This run uses the ASAP7 PDK with modified .lib files. The gates' delay, capacitance and power values were changed, so the results differ from those of the original ASAP7. The other PDK files (.lef, .gds, wire RC) are unchanged.

<file path="src/rtl/uart_tx_frame.sv">
// UART transmit framer: start bit, LSB-first data, optional parity, one stop bit.
// Ports: i_clk bit clock, i_rst async reset, i_data/i_data_valid/i_par_en/i_par_typ request, o_tx_out line, o_busy.
module uart_tx_frame #(
   parameter int DATA_WIDTH = 8
) (
   input  logic                  i_clk,
   input  logic                  i_rst,
   input  logic [DATA_WIDTH-1:0] i_data,
   input  logic                  i_data_valid,
   input  logic                  i_par_en,
   input  logic                  i_par_typ,
   output logic                  o_tx_out,
   output logic                  o_busy
);

   localparam int CW = $clog2(DATA_WIDTH);
   localparam logic [CW-1:0] LAST = CW'(DATA_WIDTH - 1);

   localparam logic [2:0] IDLE   = 3'd0;
   localparam logic [2:0] START  = 3'd1;
   localparam logic [2:0] DATA   = 3'd2;
   localparam logic [2:0] PARITY = 3'd3;
   localparam logic [2:0] STOP   = 3'd4;

   logic [2:0]            state;
   logic [DATA_WIDTH-1:0] shift;
   logic [CW-1:0]         count;
   logic                  par_en;
   logic                  par_bit;

   // Outputs are registered one state ahead: each edge loads the line
   // value belonging to the state being entered.
   always_ff @(posedge i_clk or posedge i_rst) begin
      if (i_rst) begin
         state    <= IDLE;
         shift    <= '0;
         count    <= '0;
         par_en   <= 1'b0;
         par_bit  <= 1'b0;
         o_tx_out <= 1'b1;
         o_busy   <= 1'b0;
      end else begin
         unique case (state)
            IDLE: begin
               if (i_data_valid) begin
                  shift    <= i_data;
                  par_en   <= i_par_en;
                  // even: XOR of data; odd: its inverse
                  par_bit  <= (^i_data) ^ i_par_typ;
                  state    <= START;
                  o_tx_out <= 1'b0;
                  o_busy   <= 1'b1;
               end else begin
                  o_tx_out <= 1'b1;
                  o_busy   <= 1'b0;
               end
            end
            START: begin
               o_tx_out <= shift[0];
               shift    <= shift >> 1;
               count    <= '0;
               state    <= DATA;
            end
            DATA: begin
               if (count == LAST) begin
                  count <= '0;
                  if (par_en) begin
                     o_tx_out <= par_bit;
                     state    <= PARITY;
                  end else begin
                     o_tx_out <= 1'b1;
                     state    <= STOP;
                  end
               end else begin
                  o_tx_out <= shift[0];
                  shift    <= shift >> 1;
                  count    <= count + CW'(1);
               end
            end
            PARITY: begin
               o_tx_out <= 1'b1;
               state    <= STOP;
            end
            STOP: begin
               o_tx_out <= 1'b1;
               o_busy   <= 1'b0;
               state    <= IDLE;
            end
            default: begin
               o_tx_out <= 1'b1;
               o_busy   <= 1'b0;
               state    <= IDLE;
            end
         endcase
      end
   end

endmodule

</file>
<file path="config.mk">
export PLATFORM = asap7
export DESIGN_NAME = uart_tx_frame
export DESIGN_NICKNAME = d
export VERILOG_FILES = /design/src/rtl/uart_tx_frame.sv
export SDC_FILE = /design/constraint.sdc
export NUM_CORES = 1
export LEC_CHECK = 0
export BUFFER_PORTS_ARGS = -buffer_cell BUFx2_ASAP7_75t_R
export CORE_UTILIZATION = 45
export CORNER = WC
export DETAILED_ROUTE_END_ITERATION = 8
export PLACE_DENSITY_LB_ADDON = 0.3
export SETUP_SLACK_MARGIN = 50.0
export SYNTH_ARGS = -nofsm -noshare
export SYNTH_HDL_FRONTEND = slang
export SYNTH_SLANG_ARGS = --single-unit
export TNS_END_PERCENT = 100
export WC_NLDM_LIB_FILES = /design/modified/asap7sc7p5t_AO_RVT_SS_nldm_211120.lib /design/modified/asap7sc7p5t_INVBUF_RVT_SS_nldm_220122.lib /design/modified/asap7sc7p5t_OA_RVT_SS_nldm_211120.lib /design/modified/asap7sc7p5t_SIMPLE_RVT_SS_nldm_211120.lib /design/modified/asap7sc7p5t_SEQ_RVT_SS_nldm_220123.lib
</file>
<file path="constraint.sdc">
# times in ps, capacitances in fF
create_clock -name i_clk -period 790 [get_ports i_clk]
set_input_delay 39.5 -clock i_clk [delete_from_list [all_inputs] [get_ports i_clk]]
set_output_delay 39.5 -clock i_clk [all_outputs]
set_load 10 [all_outputs]
</file>
<file path="asap7_excerpts/config.mk">
# Some lines of asap7/config.mk
# The design's config.mk overrides what is set with ?=.
export DONT_USE_CELLS          = *x1p*_ASAP7* *xp*_ASAP7*
export DONT_USE_CELLS          += SDF* ICG*
export MIN_ROUTING_LAYER       ?= M2
export MIN_CLK_ROUTING_LAYER   ?= M4
export MAX_ROUTING_LAYER       ?= M7
</file>
<file path="asap7_excerpts/tech.lef">
# Some lines of asap7/lef/asap7_tech_1x_201209.lef
LAYER M2
  TYPE ROUTING ;
  DIRECTION HORIZONTAL ;
  WIDTH 0.018 ;
  PITCH 0.045 0.036 ;
END M2
LAYER M3
  TYPE ROUTING ;
  DIRECTION VERTICAL ;
  PITCH 0.036 ;
  WIDTH 0.018 ;
END M3
LAYER M4
  TYPE ROUTING ;
  DIRECTION HORIZONTAL ;
  PITCH 0.048 ;
  WIDTH 0.024 ;
END M4
LAYER M5
  TYPE ROUTING ;
  DIRECTION VERTICAL ;
  PITCH 0.048 ;
  WIDTH 0.024 ;
END M5
LAYER M6
  TYPE ROUTING ;
  DIRECTION HORIZONTAL ;
  PITCH 0.064 ;
  WIDTH 0.032 ;
END M6
LAYER M7
  TYPE ROUTING ;
  DIRECTION VERTICAL ;
  PITCH 0.064 ;
  WIDTH 0.032 ;
  TYPE ROUTING ;
  DIRECTION VERTICAL ;
END M7
# Some lines of asap7/lef/asap7sc7p5t_28_R_1x_220121a.lef
SITE asap7sc7p5t
  CLASS CORE ;
  SIZE 0.054 BY 0.270 ;
END asap7sc7p5t
</file>
<file path="asap7_excerpts/setRC.tcl">
# Some lines of asap7/setRC.tcl
# kohm/um and fF/um, for estimates until the routed wires are extracted.
set_layer_rc -layer M2 -resistance 4.62311E-02 -capacitance 1.84542E-01
set_layer_rc -layer M3 -resistance 3.63251E-02 -capacitance 1.53955E-01
set_layer_rc -layer M4 -resistance 2.03083E-02 -capacitance 1.89434E-01
set_layer_rc -layer M5 -resistance 1.93005E-02 -capacitance 1.71593E-01
set_layer_rc -layer M6 -resistance 1.18619E-02 -capacitance 1.76146E-01
set_layer_rc -layer M7 -resistance 1.25311E-02 -capacitance 1.47030E-01
set_wire_rc -signal -resistance 3.23151E-02 -capacitance 1.73323E-01
set_wire_rc -clock -resistance 5.13971E-02 -capacitance 1.44549E-01
</file>
<file path="asap7_excerpts/modified/cells.lib">
/* modified .lib (not the original values) */
/* Excerpt of the modified library that the flow read. Cells: for some kinds of gate, the type with
   the most instances after synthesis of run 1. It also covers part of the worst setup path after
   synthesis of run 1. Some of that path's arcs have their delay table, with only the index points
   near the path's slews and loads. Of an arc's conditions, only those that set its delay on the
   path are kept. The other tables are samples, cut to their first index points. All files have the
   units and conditions of the first. Everything else is left out. */
/* /design/modified/asap7sc7p5t_AO_RVT_SS_nldm_211120.lib (modified) */
library (asap7sc7p5t_AO_RVT_SS_nldm_211120) {
  delay_model : table_lookup;
  capacitive_load_unit (1,ff);
  leakage_power_unit : "1pW";
  time_unit : "1ps";
  voltage_unit : "1V";
  input_threshold_pct_fall : 50;
  input_threshold_pct_rise : 50;
  nom_voltage : 0.63;
  output_threshold_pct_fall : 50;
  output_threshold_pct_rise : 50;
  slew_lower_threshold_pct_fall : 10;
  slew_lower_threshold_pct_rise : 10;
  slew_upper_threshold_pct_fall : 90;
  slew_upper_threshold_pct_rise : 90;
  lu_table_template (delay_template_7x7_x1) {
    variable_1 : input_net_transition;
    variable_2 : total_output_net_capacitance;
  }
  cell (AO21x1_ASAP7_75t_R) {
    area : 0.08748;
    leakage_power () {
      value : 670.139;
    }
    pin (Y) {
      direction : output;
      function : "(A1 * A2) + (B)";
    }
    pin (A1) {
      direction : input;
      capacitance : 0.40646;
    }
    pin (A2) {
      direction : input;
      capacitance : 0.417319;
    }
    pin (B) {
      direction : input;
      capacitance : 0.418021;
    }
  }
  cell (AOI21x1_ASAP7_75t_R) {
    area : 0.11664;
    pin (Y) {
      direction : output;
      function : "(!A1 * !B) + (!A2 * !B)";
      timing () {
        related_pin : "B";
        timing_sense : negative_unate;
        timing_type : combinational;
        when : "(A1 * !A2)";
        cell_rise (delay_template_7x7_x1) {
          index_1 ("20, 40");
          index_2 ("0.36, 0.72");
          values ( \
            "18.6024, 21.2323", \
            "23.3373, 26.8084" \
          );
        }
      }
    }
    pin (A1) {
      direction : input;
      capacitance : 0.813265;
    }
    pin (A2) {
      direction : input;
      capacitance : 0.699428;
    }
    pin (B) {
      direction : input;
      capacitance : 0.842417;
    }
  }
}
/* /design/modified/asap7sc7p5t_INVBUF_RVT_SS_nldm_220122.lib (modified) */
library (asap7sc7p5t_INVBUF_RVT_SS_nldm_211120) {
  lu_table_template (delay_template_7x7_x1) {
    variable_1 : input_net_transition;
    variable_2 : total_output_net_capacitance;
  }
  cell (BUFx2_ASAP7_75t_R) {
    area : 0.0729;
    leakage_power () {
      value : 886.373;
    }
    pin (Y) {
      direction : output;
      function : "A";
    }
    pin (A) {
      direction : input;
      capacitance : 0.44572;
    }
  }
  cell (BUFx6f_ASAP7_75t_R) {
    area : 0.1458;
    pin (Y) {
      direction : output;
      function : "A";
      timing () {
        related_pin : "A";
        timing_sense : positive_unate;
        timing_type : combinational;
        cell_fall (delay_template_7x7_x1) {
          index_1 ("40, 80");
          index_2 ("2.88, 5.76");
          values ( \
            "58.8865, 64.5087", \
            "75.6042, 81.6491" \
          );
        }
      }
    }
    pin (A) {
      direction : input;
      capacitance : 0.984931;
    }
  }
  cell (INVx1_ASAP7_75t_R) {
    area : 0.04374;
    leakage_power () {
      value : 459.653;
    }
    pin (Y) {
      direction : output;
      function : "!A";
      timing () {
        related_pin : "A";
        timing_sense : negative_unate;
        timing_type : combinational;
        cell_rise (delay_template_7x7_x1) {
          index_1 ("5, 10");
          index_2 ("0.72, 1.44");
          values ( \
            "14.904, 21.935", \
            "17.5583, 24.6377" \
          );
        }
      }
    }
    pin (A) {
      direction : input;
      capacitance : 0.509314;
    }
  }
}
/* /design/modified/asap7sc7p5t_OA_RVT_SS_nldm_211120.lib (modified) */
library (asap7sc7p5t_OA_RVT_SS_nldm_211120) {
  lu_table_template (delay_template_7x7_x1) {
    variable_1 : input_net_transition;
    variable_2 : total_output_net_capacitance;
  }
  power_lut_template (power_template_7x7_x1) {
    variable_1 : input_transition_time;
    variable_2 : total_output_net_capacitance;
  }
  cell (OA211x2_ASAP7_75t_R) {
    area : 0.11664;
    leakage_power () {
      value : 942.782;
    }
    pin (Y) {
      direction : output;
      function : "(A1 * B * C) + (A2 * B * C)";
      timing () {
        related_pin : "C";
        timing_sense : positive_unate;
        timing_type : combinational;
        when : "(A1 * A2 * B)";
        cell_fall (delay_template_7x7_x1) {
          index_1 ("10, 20, 40");
          index_2 ("1.44, 2.88");
          values ( \
            "89.316, 99.1783", \
            "94.6016, 104.48", \
            "106.255, 116.079" \
          );
        }
      }
      internal_power () {
        related_pin : "C";
        when : "(!A1 * A2 * B)";
        rise_power (power_template_7x7_x1) {
          index_1 ("5, 10, 20");
          index_2 ("1.44, 2.88, 5.76");
          values ( \
            "0.144204, 0.147983, 0.153356", \
            "0.143526, 0.147316, 0.152739", \
            "0.142332, 0.146423, 0.15177" \
          );
        }
      }
    }
    pin (A1) {
      direction : input;
      capacitance : 0.334863;
    }
    pin (A2) {
      direction : input;
      capacitance : 0.356238;
    }
    pin (B) {
      direction : input;
      capacitance : 0.270057;
    }
    pin (C) {
      direction : input;
      capacitance : 0.277615;
    }
  }
  cell (OA21x2_ASAP7_75t_R) {
    area : 0.10206;
    pin (Y) {
      direction : output;
      function : "(A1 * B) + (A2 * B)";
      timing () {
        related_pin : "A2";
        timing_sense : positive_unate;
        timing_type : combinational;
        cell_fall (delay_template_7x7_x1) {
          index_1 ("10, 20, 40");
          index_2 ("1.44, 2.88");
          values ( \
            "58.8931, 67.2049", \
            "63.1881, 71.5078", \
            "72.9252, 81.2032" \
          );
        }
      }
      timing () {
        related_pin : "B";
        timing_sense : positive_unate;
        timing_type : combinational;
        when : "(A1 * !A2)";
        cell_fall (delay_template_7x7_x1) {
          index_1 ("20, 40, 80");
          index_2 ("1.44, 2.88");
          values ( \
            "47.6972, 54.7481", \
            "58.5897, 65.7075", \
            "74.6199, 82.1675" \
          );
        }
      }
    }
    pin (A1) {
      direction : input;
      capacitance : 0.379624;
    }
    pin (A2) {
      direction : input;
      capacitance : 0.401764;
    }
    pin (B) {
      direction : input;
      capacitance : 0.39339;
    }
  }
}
/* /design/modified/asap7sc7p5t_SIMPLE_RVT_SS_nldm_211120.lib (modified) */
library (asap7sc7p5t_SIMPLE_RVT_SS_nldm_211120) {
  lu_table_template (delay_template_7x7_x1) {
    variable_1 : input_net_transition;
    variable_2 : total_output_net_capacitance;
  }
  power_lut_template (power_template_7x7_x1) {
    variable_1 : input_transition_time;
    variable_2 : total_output_net_capacitance;
  }
  cell (AND2x4_ASAP7_75t_R) {
    area : 0.1458;
    pin (Y) {
      direction : output;
      function : "(A * B)";
      timing () {
        related_pin : "B";
        timing_sense : positive_unate;
        timing_type : combinational;
        cell_fall (delay_template_7x7_x1) {
          index_1 ("20, 40, 80");
          index_2 ("2.88, 5.76");
          values ( \
            "33.392, 38.1526", \
            "40.6802, 45.3143", \
            "51.8422, 56.8934" \
          );
        }
      }
    }
    pin (A) {
      direction : input;
      capacitance : 0.886116;
    }
    pin (B) {
      direction : input;
      capacitance : 0.850832;
    }
  }
  cell (AND3x1_ASAP7_75t_R) {
    area : 0.08748;
    leakage_power () {
      value : 859.446;
    }
    pin (Y) {
      direction : output;
      function : "(A * B * C)";
    }
    pin (A) {
      direction : input;
      capacitance : 0.510261;
    }
    pin (B) {
      direction : input;
      capacitance : 0.475354;
    }
    pin (C) {
      direction : input;
      capacitance : 0.474619;
    }
  }
  cell (NAND2x1_ASAP7_75t_R) {
    area : 0.08748;
    leakage_power () {
      value : 724.129;
    }
    pin (Y) {
      direction : output;
      function : "(!A) + (!B)";
      timing () {
        related_pin : "A";
        timing_sense : negative_unate;
        timing_type : combinational;
        cell_rise (delay_template_7x7_x1) {
          index_1 ("5, 10");
          index_2 ("0.72, 1.44");
          values ( \
            "13.8885, 18.2924", \
            "15.414, 19.8557" \
          );
        }
      }
      internal_power () {
        related_pin : "B";
        rise_power (power_template_7x7_x1) {
          index_1 ("5, 10");
          index_2 ("0.72, 1.44, 2.88");
          values ( \
            "0.176511, 0.182032, 0.186048", \
            "0.169261, 0.176174, 0.180962" \
          );
        }
      }
    }
    pin (A) {
      direction : input;
      capacitance : 0.860156;
    }
    pin (B) {
      direction : input;
      capacitance : 0.859733;
    }
  }
  cell (NOR2x1_ASAP7_75t_R) {
    area : 0.08748;
    leakage_power () {
      value : 1068.5;
    }
    pin (Y) {
      direction : output;
      function : "(!A * !B)";
      timing () {
        related_pin : "A";
        timing_sense : negative_unate;
        timing_type : combinational;
        cell_rise (delay_template_7x7_x1) {
          index_1 ("5, 10, 20");
          index_2 ("0.72, 1.44, 2.88");
          values ( \
            "12.8291, 17.1072, 25.57", \
            "14.3307, 18.6405, 27.1381", \
            "16.93, 21.2721, 29.8213" \
          );
        }
      }
    }
    pin (A) {
      direction : input;
      capacitance : 0.968411;
    }
    pin (B) {
      direction : input;
      capacitance : 0.984324;
    }
  }
  cell (OR3x1_ASAP7_75t_R) {
    area : 0.08748;
    leakage_power () {
      value : 793.148;
    }
    pin (Y) {
      direction : output;
      function : "(A) + (B) + (C)";
      timing () {
        related_pin : "A";
        timing_sense : positive_unate;
        timing_type : combinational;
        cell_rise (delay_template_7x7_x1) {
          index_1 ("5, 10, 20");
          index_2 ("0.72, 1.44, 2.88");
          values ( \
            "17.9032, 22.4388, 31.1298", \
            "19.5263, 24.0841, 32.8161", \
            "22.7631, 27.2967, 35.9294" \
          );
        }
      }
    }
    pin (A) {
      direction : input;
      capacitance : 0.58213;
    }
    pin (B) {
      direction : input;
      capacitance : 0.541557;
    }
    pin (C) {
      direction : input;
      capacitance : 0.542109;
    }
  }
  cell (TIEHIx1_ASAP7_75t_R) {
    area : 0.04374;
    leakage_power () {
      value : 0.417552;
    }
    pin (H) {
      direction : output;
      function : "1";
    }
  }
  cell (XNOR2x2_ASAP7_75t_R) {
    area : 0.16038;
    leakage_power () {
      value : 2099.17;
    }
    pin (Y) {
      direction : output;
      function : "(A * B) + (!A * !B)";
      timing () {
        related_pin : "A";
        timing_sense : positive_unate;
        timing_type : combinational;
        when : "B";
        cell_rise (delay_template_7x7_x1) {
          index_1 ("5, 10");
          index_2 ("1.44, 2.88, 5.76");
          values ( \
            "37.7043, 44.6626, 56.6854", \
            "39.2691, 46.2299, 58.2538" \
          );
        }
      }
    }
    pin (A) {
      direction : input;
      capacitance : 0.893169;
    }
    pin (B) {
      direction : input;
      capacitance : 0.850203;
    }
  }
}
/* /design/modified/asap7sc7p5t_SEQ_RVT_SS_nldm_220123.lib (modified) */
library (asap7sc7p5t_SEQ_RVT_SS_nldm_220123) {
  lu_table_template (delay_template_7x7) {
    variable_1 : input_net_transition;
    variable_2 : total_output_net_capacitance;
  }
  power_lut_template (passive_power_template_7x1) {
    variable_1 : input_transition_time;
  }
  cell (DFFASRHQNx1_ASAP7_75t_R) {
    area : 0.37908;
    leakage_power () {
      value : 2482.72;
    }
    pin (QN) {
      direction : output;
      function : "IQN";
      timing () {
        related_pin : "CLK";
        timing_sense : non_unate;
        timing_type : rising_edge;
        cell_fall (delay_template_7x7) {
          index_1 ("5, 10");
          index_2 ("1.44, 2.88");
          values ( \
            "130.063, 150.646", \
            "132.75, 153.338" \
          );
        }
      }
    }
    pin (CLK) {
      direction : input;
      capacitance : 0.412283;
      internal_power () {
        when : "(!D * !RESETN * !SETN * !QN)";
        rise_power (passive_power_template_7x1) {
          index_1 ("5, 10");
          values ( \
            "0.235617, 0.233873" \
          );
        }
      }
    }
    pin (D) {
      direction : input;
      capacitance : 0.50142;
    }
    pin (RESETN) {
      direction : input;
      capacitance : 0.668824;
    }
    pin (SETN) {
      direction : input;
      capacitance : 0.975089;
    }
    ff (IQN,IQNN) {
      clear : "!SETN";
      clocked_on : "CLK";
      next_state : "!D";
      preset : "!RESETN";
    }
  }
}
</file>
(results with the modified .lib)
# The excerpt's cells in the synthesized netlist of run 1
# synth_cells_by_type
lib_cell,n,area_um2
DFFASRHQNx1,18,6.823
NAND2x1,14,1.225
INVx1,12,0.525
AO21x1,11,0.962
OA211x2,9,1.050
AOI21x1,8,0.933
BUFx2,7,0.510
XNOR2x2,6,0.962
OA21x2,5,0.510
AND3x1,5,0.437
OR3x1,4,0.350
NOR2x1,3,0.262
BUFx6f,2,0.292
AND2x4,1,0.146
TIEHIx1,1,0.044
types not in the excerpt (5),9,1.108
total,115,16.140

# Cell delays on the worst setup path before layout of run 1
# Ideal clock, no wire load.
# synth_path_start
kind,reg2reg
launch_clock_arrival_ps,0.0
# synth_arcs
lib_cell,pins,edges,in_slew_ps,output_load_fF,cell_delay_ps,t_out_ps
DFFASRHQNx1,CLK to QN,rise to fall,0.0,1.87,133.5,133.5
BUFx6f,A to Y,fall to fall,71.6,5.38,77.3,210.8
OA21x2,A2 to Y,fall to fall,31.1,1.37,68.2,279.0
OA21x2,B to Y,fall to fall,30.3,1.98,56.0,334.9
AND2x4,B to Y,fall to fall,32.3,2.37,37.1,372.0
OA211x2,C to Y,fall to fall,14.5,0.84,87.6,459.6
AOI21x1,B to Y,fall to rise,33.7,0.50,23.1,482.7
# synth_capture
t_arrival_ps,482.7
required_time_ps,734.3
slack_ps,251.6

(results with the modified .lib)
==> qor.txt, run 1 <==
CTS Buf Count = 3
Die H = 7.988 um
GRT Residual Overflow = 0
RSZ-0062 raised after global routing = false
CP max FO = 11
Tcrit/Tclk final = 74.83%
PwrDens = 7694 nW/um2
Layout fillers = 199
DPL Wire Length = 191.6 um
Setup TNS Final = 0 ps
DRT antenna net count = 0
Post-Syn Instances = 115
Skew-Pair Late Insertion Delay = 112 ps
ant diodes = 0
MaxCap Viol Count = 0
VDD IR-drop max = 0.001747 V
fmax = 1692 MHz
die width = 7.988 um
worst hold path class = in2reg
first-pass GRT wire length = 408 um
outcome = completed
wire per inst = 1.326 um
Avg Cell Area, Syn = 0.1403 um2
Warnings, synthesis = 1
Placed Cells = 179
PostCTS Resize Cnt = 0
GP Congestion = 0.4600
Critical Path RT = 864 ps
Max Slew Vio Count = 0
Finished Layout Cells = 187
Area growth syn-to-layout = 17.25%
element type at the critical path end = flip-flop
Max transition margin = 37.13%
core footprint = 33.68 um2
area post-placement = 18.30 um2
CTS max path bufs = 2
initial core utilization = 47.92%
die area = 63.81 um2
arrival time worst endpoint = 665 ps
final hold violation count = 0
Final Instance Area = 18.92 um2
CTS sink cnt = 18
DRC violation count after routing = 0
most frequent cells in the layout = BUFx2 (21), DFFASRHQNx1 (18), TIEHIx1 (18), NAND2x1 (14), INVx1 (12)
post-synthesis register bit count = 18
Worst Tran Pin Value = 201.2 ps
length of the first detailed-routing pass in iterations = 2
Leak = 84.17 nW
Final setup viols = 0
register area share after synthesis = 42.28%
GRT Total Usage = 4.943%
setup slack after layout = 198.9 ps
port bufs = 14
mapped cell area = 16.14 um2
critical path class = reg2reg
DP Worst Slack = 219.1 ps
Nets = 159
CTS tree = done
register area = 6.823 um2
fin crit period = 591.1 ps
number of global-route vias before repair = 982
worst setup skew after layout = 10.14 ps
fraction of layout cells with a size suffix above 1 = 33.10%
CTS H-Tree Depth = 1
most common cell after layout, fill and taps aside = BUFx2
Multi-input gate area = 7.829 um2
pin count of the biggest net entering global routing = 19
via count = 1,063
drt via density = 5.684
root buffer cell = BUFx2
Site Rows = 21
IO Pins = 15
Yosys cell types = 20
startpoint types = flip-flop
DR iter-0 viols = 22
Clk pin slew, worst setup/hold paths = 77 ps
drt total wl = 248 um
[cell type report]
cell class / instances / share of cell area, %
sequential: 18 / 36.06
inverter: 12 / 2.774
timing repair buffer: 19 / 7.396
clock buffer: 4 / 1.772
multi-input combinational: 74 / 41.37
tap: 42 / 6.472
tie: 18 / 4.160
[power by group]
group	total (mW)	switching (mW)	internal, mW
clock network	0.0124	0.00612	0.00633
registers	0.0532	0.0110	0.0422
logic	0.0799	0.0369	0.0429
[critical path: stages, from the launching register on]
cell	delay, ps
DFFASRHQNx1	227
OA21x2	110
OA21x2	60
AND2x4	40
OA211x2	90
AOI21x1	25
[cells by family after synthesis]
family,after synthesis,synth area share [%]
AO/OA/AOI/OAI,34,22.13
XOR/XNOR,9,8.943
buffers and inverters,22,8.943
flip-flops,18,42.28
other,1,0.2710
AND/OR/NAND/NOR,31,17.43
[cells in the mapped netlist (all sizes together)]
cell	instances	area, um2
BUF	10	0.9185
OA211	9	1.050
AND4	3	0.3062
TIEHI	1	0.04374
OA21	5	0.5103
NOR2	3	0.2624
NAND2	14	1.225
AO21	11	0.9623
XNOR2	6	0.9623
XOR2	3	0.4811
AND3	5	0.4374
INV	12	0.5249
OR3	4	0.3499
AND2	2	0.2333
AOI21	8	0.9331
DFFASRHQN	18	6.823
OAI21	1	0.1166
[flip-flops by register name (all words and copies together), names as in the netlist]
| register | cells |
|---|---|
| par_bit | 1 |
| shift | 8 |
| o_busy | 1 |
| state | 3 |
| par_en | 1 |
| o_tx_out | 1 |
| count | 3 |
[routing by layer]
layer  share of wire (%)  vias to the layer above  wire length (um)  track usage (%)
M1                     -                      421                 -                -
M5                   6.9                        0                17            2.789
M3                    49                       49               122            9.503
M6                     0                        0                 0                0
M2                    37                      579                91            10.80
M7                     0                        -                 0                0
M4                   6.9                       14                17            1.267
[per-stage QoR]
stage	hold WS (ps)	utilization, %	total power, mW
final	2.168	56.19	0.1456
after CTS	1.013	56.19	0.1458
after global placement	111.4	54.33	0.1322
after global routing	1.399	56.19	0.1515
after floorplan	73.11	-	0.1363
after detailed placement	113.4	54.33	0.1333
[timing repair]
item / CTS / global route
hold buffers: 4 / 0
setup buffers: 0 / 0
hold endpoints to repair: 20 / 0
[final timing paths]
path                       cells past startpoint  startpoint  slack, ps  endpoint
min in group asynchronous                      4       i_rst         21  count[1]
min                                            4   i_data[6]          2  shift[6]
max                                            5    state[1]        199  shift[4]
max in group asynchronous                      4       i_rst        663  o_tx_out
min reg2reg                                    1    shift[5]        109  shift[5]
max reg2reg                                    5    state[1]        199  shift[4]
(Power assumes the default switching activity.)
==> run 2: changes to the inputs <==
Clock period 790 ps to 565 ps, I/O delays scaled along.
(results with the modified .lib)
==> run 2 against run 1 <==
Compared with the run above: power up 65%; die area unchanged; clock-buffer cell count down 1; hold slack better by 13 ps; setup slack worse by 170 ps; design area up 13%; maximum frequency up 9.6%; clock skew down 0.88 ps; sequential power up 30%; global-route usage up 0.89 points; combinational power up 96%.
==> qor.txt, run 2 (synthesis gave the netlist of run 1 again) <==
Critical Path RT = 637 ps
Max Slew Vio Count = 0
CTS max path bufs = 2
element type at the critical path end = flip-flop
startpoint types = flip-flop
GP Congestion = 0.4771
core footprint = 33.68 um2
DPL Wire Length = 207.6 um
DRT antenna net count = 0
fmax = 1854 MHz
setup slack after layout = 25.52 ps
wire per inst = 1.446 um
first-pass GRT wire length = 488 um
CTS H-Tree Depth = 1
CTS tree = done
worst hold path class = in2reg
Area growth syn-to-layout = 32.88%
ant diodes = 0
PwrDens = 11,190 nW/um2
drt total wl = 308 um
DP Worst Slack = 26.38 ps
number of global-route vias before repair = 1,125
port bufs = 14
GRT Residual Overflow = 0
R2R Setup Slk = 26 ps
die area = 63.81 um2
Tcrit/Tclk final = 95.48%
CP max FO = 8
die width = 7.988 um
biggest regs = shift (8), count (3), state (3)
length of the first detailed-routing pass in iterations = 3
largest reg by FF count = shift
fin crit period = 539.5 ps
Largest register FFs = 8
worst setup skew after layout = 9.258 ps
pin count of the biggest net entering global routing = 19
CTS sink cnt = 18
r2r worst-path depth = 6
VDD IR-drop max = 0.003221 V
IO Pins = 15
final hold violation count = 0
Final setup viols = 0
DR iter-0 viols = 27
Die H = 7.988 um
initial core utilization = 47.92%
Max transition margin = 58.43%
Skew-Pair Late Insertion Delay = 111 ps
MaxCap Viol Count = 0
M3 usage = 12.67%
via count = 1,234
M2 usage = 11.94%
Nets = 186
GRT Total Usage = 5.832%
Clk pin slew, worst setup/hold paths = 76 ps
most frequent cells in the layout = BUFx2 (29), DFFASRHQNx1 (18), TIEHIx1 (18), BUFx3 (16), NAND2x1 (12)
global route hottest layer = M3
outcome = completed
drt via density = 5.793
arrival time worst endpoint = 612 ps
DRC violation count after routing = 0
CTS Buf Count = 3
fraction of layout cells with a size suffix above 1 = 46.20%
Overall Power = 0.2400 mW
root buffer cell = BUFx2
RSZ-0062 raised after global routing = true
critical path class = reg2reg
Setup TNS Final = 0 ps
Min-Delay Path Depth = 5
most common cell after layout, fill and taps aside = BUFx2
Site Rows = 21
Worst Tran Pin Value = 133.0 ps
Leak = 104.9 nW
GRT M4 Usage = 1.584%
[run 2: through the flow]
stage / util [%] / hold slack [ps] / area [um2] / cells
finish: 63.68 / 14.79 / 21.45 / 213
global route: 63.68 / 12.86 / 21.45 / 213
CTS: 61.00 / 4.253 / 20.54 / 204
detailed placement: 55.80 / 103.4 / 18.79 / 184
global placement: 55.80 / 103.1 / 18.79 / 184
floorplan: - / 61.86 / 16.88 / 132
[run 2: area by class of cell]
class | instances | area, um2
Fill cell | 166 | 12.23
Multi-Input combinational cell | 75 | 8.092
Sequential cell | 18 | 6.823
Timing Repair Buffer | 45 | 3.732
Tap cell | 42 | 1.225
Tie cell | 18 | 0.7873
Inverter | 12 | 0.5686
Clock buffer | 3 | 0.2187
[run 2: layer usage]
metal  wire [um]  part of all wire [%]
M2           107                    35
M3           166                    54
M4            25                   8.1
M5             9                   2.9
M6             0                     0
M7             0                     0
[run 2: where the power goes]
part	total, mW	switching (mW)	internal, mW
combinational	0.157	0.0684	0.0885
sequential	0.0690	0.00996	0.0590
clock	0.0140	0.00846	0.00558
[run 2: final timing paths]
kind,start,end
max reg2reg,state[1],shift[5]
max in group asynchronous,i_rst,o_tx_out
min,i_par_en,par_en
max,state[1],shift[5]
min reg2reg,shift[2],shift[2]
min in group asynchronous,i_rst,count[2]
[run 2: timing repair]
action | 4_1_cts | 5_1_grt
hold buffers | 11 | 1
setup buffers | 6 | 7
pin swaps | 4 | 16
endpoints found under the setup margin | 10 | 11
cloned | 0 | 1
resized for setup | 4 | 3
endpoints found under the hold margin | 29 | 1
[run 2: worst max-delay path, cell delays in order (launching register included)]
cell and delay (ps):
DFFASRHQNx1 174, BUFx3 80, NAND2x2 18, OA21x2 70
AND2x4 43, OA211x2 90, AOI21x1 26
==> run 3: changes to the inputs <==
Settings changed: CORE_UTILIZATION 45 to 43.
Clock period 565 ps to 440 ps, I/O delays scaled along.
(results with the modified .lib)
==> run 3 against run 2 <==
Compared with the run above: the run now ends with negative setup slack unresolved; routed wire length shrank 2.3%; sequential power grew 27%; global-route usage grew 0.16 points; largest power group unchanged; critical path depth is the same; flip-flop and latch count is the same.
==> qor.txt, run 3 (synthesis gave the netlist of run 1 again) <==
CP max FO = 8
core footprint = 35.93 um2
length of the first detailed-routing pass in iterations = 2
final cell utilization of the core = 62.58%
Layout fillers = 175
most common cell after layout, fill and taps aside = BUFx2
Slowest cell on crit path = DFFASRHQNx1
r2r worst-path depth = 6
Clk pin slew, worst setup/hold paths = 78 ps
critical path class = reg2reg
fraction of layout cells with a size suffix above 1 = 47.16%
via count = 1,256
initial core utilization = 44.93%
element type at the critical path end = flip-flop
DR iter-0 viols = 8
R2R Setup Slk = -96 ps
Final setup viols = 15
MaxCap Viol Count = 0
WP depth = 6
Max Slew Vio Count = 0
die width = 8.126 um
CTS Buf Count = 3
RSZ-0062 raised after global routing = true
fmax = 1867 MHz
Crit path max-delay family = flip-flops
Multi-input gate area = 8.004 um2
Max transition margin = 49.04%
CTS sink cnt = 18
Area growth syn-to-layout = 39.30%
drt via density = 5.709
Tcrit/Tclk final = 121.7%
Worst Tran Pin Value = 163.1 ps
final hold violation count = 0
Nets = 190
CTS max path bufs = 2
startpoint types = flip-flop
DRC violation count after routing = 0
Die H = 8.126 um
number of global-route vias before repair = 1,206
port bufs = 14
setup slack after layout = -95.68 ps
Site Rows = 22
CP bufs+invs = 1
VDD IR-drop max = 0.003736 V
first-pass GRT wire length = 509 um
CTS tree = done
violated checks = negative setup slack
Skew-Pair Late Insertion Delay = 113 ps
wire per inst = 1.368 um
ant diodes = 0
RR Endpoint = shift[6]
PwrDens = 14,480 nW/um2
largest reg by FF count = shift
worst setup skew after layout = 9.470 ps
RR Startpoint = state[1]
GRT Total Usage = 5.991%
CTS H-Tree Depth = 1
GP Congestion = 0.4928
Largest register FFs = 8
crit-path cells = BUFx3, NAND2x1, OA21x2, AND2x4, OA211x2, AOI21x1
drt total wl = 301 um
GRT Residual Overflow = 0
arrival time worst endpoint = 611 ps
DPL Wire Length = 213.9 um
most frequent cells in the layout = BUFx2 (27), DFFASRHQNx1 (18), TIEHIx1 (18), BUFx3 (15), NAND2x1 (13)
IO Pins = 15
root buffer cell = BUFx2
fin crit period = 535.7 ps
biggest regs = shift (8), count (3), state (3)
outcome = finished, violations left
Critical Path RT = 515 ps
critical path's largest stage delay = 180 ps
register area = 6.823 um2
pin count of the biggest net entering global routing = 19
worst hold path class = in2async
DRT antenna net count = 0
Leak = 116.8 nW
WHS = 5.305 ps
die area = 66.03 um2
## run 3: final cells by class
type                    count  area share [%]
inverters                  12           2.594
repair buffers             50           20.75
tie cells                  18           3.502
multi-input cells          74           35.60
flip-flops and latches     18           30.35
well taps                  44           5.707
clock buffers               4           1.492
## run 3: worst max-delay path by stage
stage               startpoint        to  slack (ps)
global placement      state[1]  o_tx_out         -67
CTS                   state[1]  shift[0]         -87
detailed placement    state[1]  o_tx_out         -71
floorplan             state[1]  shift[0]         -96
finish                state[1]  shift[6]         -96
global route          state[1]  shift[6]        -107
## run 3: per-layer routing
metal	wire, um	global-route usage [%]	share of wire (%)
M2	113	12.39	38
M6	0	0	0
M4	19	1.623	6.3
M7	0	0	0
M5	12	2.556	4.0
M3	156	12.57	52
## run 3: per-stage QoR
| step | area [um2] | worst slack (ps) | cells | TNS, ps | power (mW) |
|---|---|---|---|---|---|
| after floorplan | 16.94 | -95.93 | 132 | -838.0 | 0.2466 |
| after global placement | 19.81 | -66.55 | 196 | -664.1 | 0.2661 |
| after detailed placement | 19.81 | -71.25 | 196 | -773.2 | 0.2690 |
| after CTS | 22.19 | -87.50 | 218 | -796.9 | 0.3190 |
| after global routing | 22.48 | -107.4 | 220 | -1079 | 0.3365 |
| final | 22.48 | -95.68 | 220 | -892.7 | 0.3256 |
## run 3: worst register-to-register path, stage delays in order (launching register included)
cell and delay, ps:
DFFASRHQNx1 180, BUFx3 80, NAND2x1 17, OA21x2 67
AND2x4 40, OA211x2 87, AOI21x1 26
## run 3: what timing repair did
| item | 4_1_cts | 5_1_grt |
|---|---|---|
| setup buffers | 7 | 4 |
| hold buffers | 12 | 0 |
| gates resized for setup | 19 | 5 |
| pin swaps | 8 | 9 |
| endpoints found under the setup margin | 20 | 20 |
| hold endpoints to repair | 30 | 0 |
## run 3: report_power, final
part           switching (mW)  total (mW)  internal (mW)
clock                  0.0113      0.0227         0.0114
sequential             0.0122      0.0879         0.0757
combinational          0.0870       0.215          0.128
total                   0.111       0.326          0.215
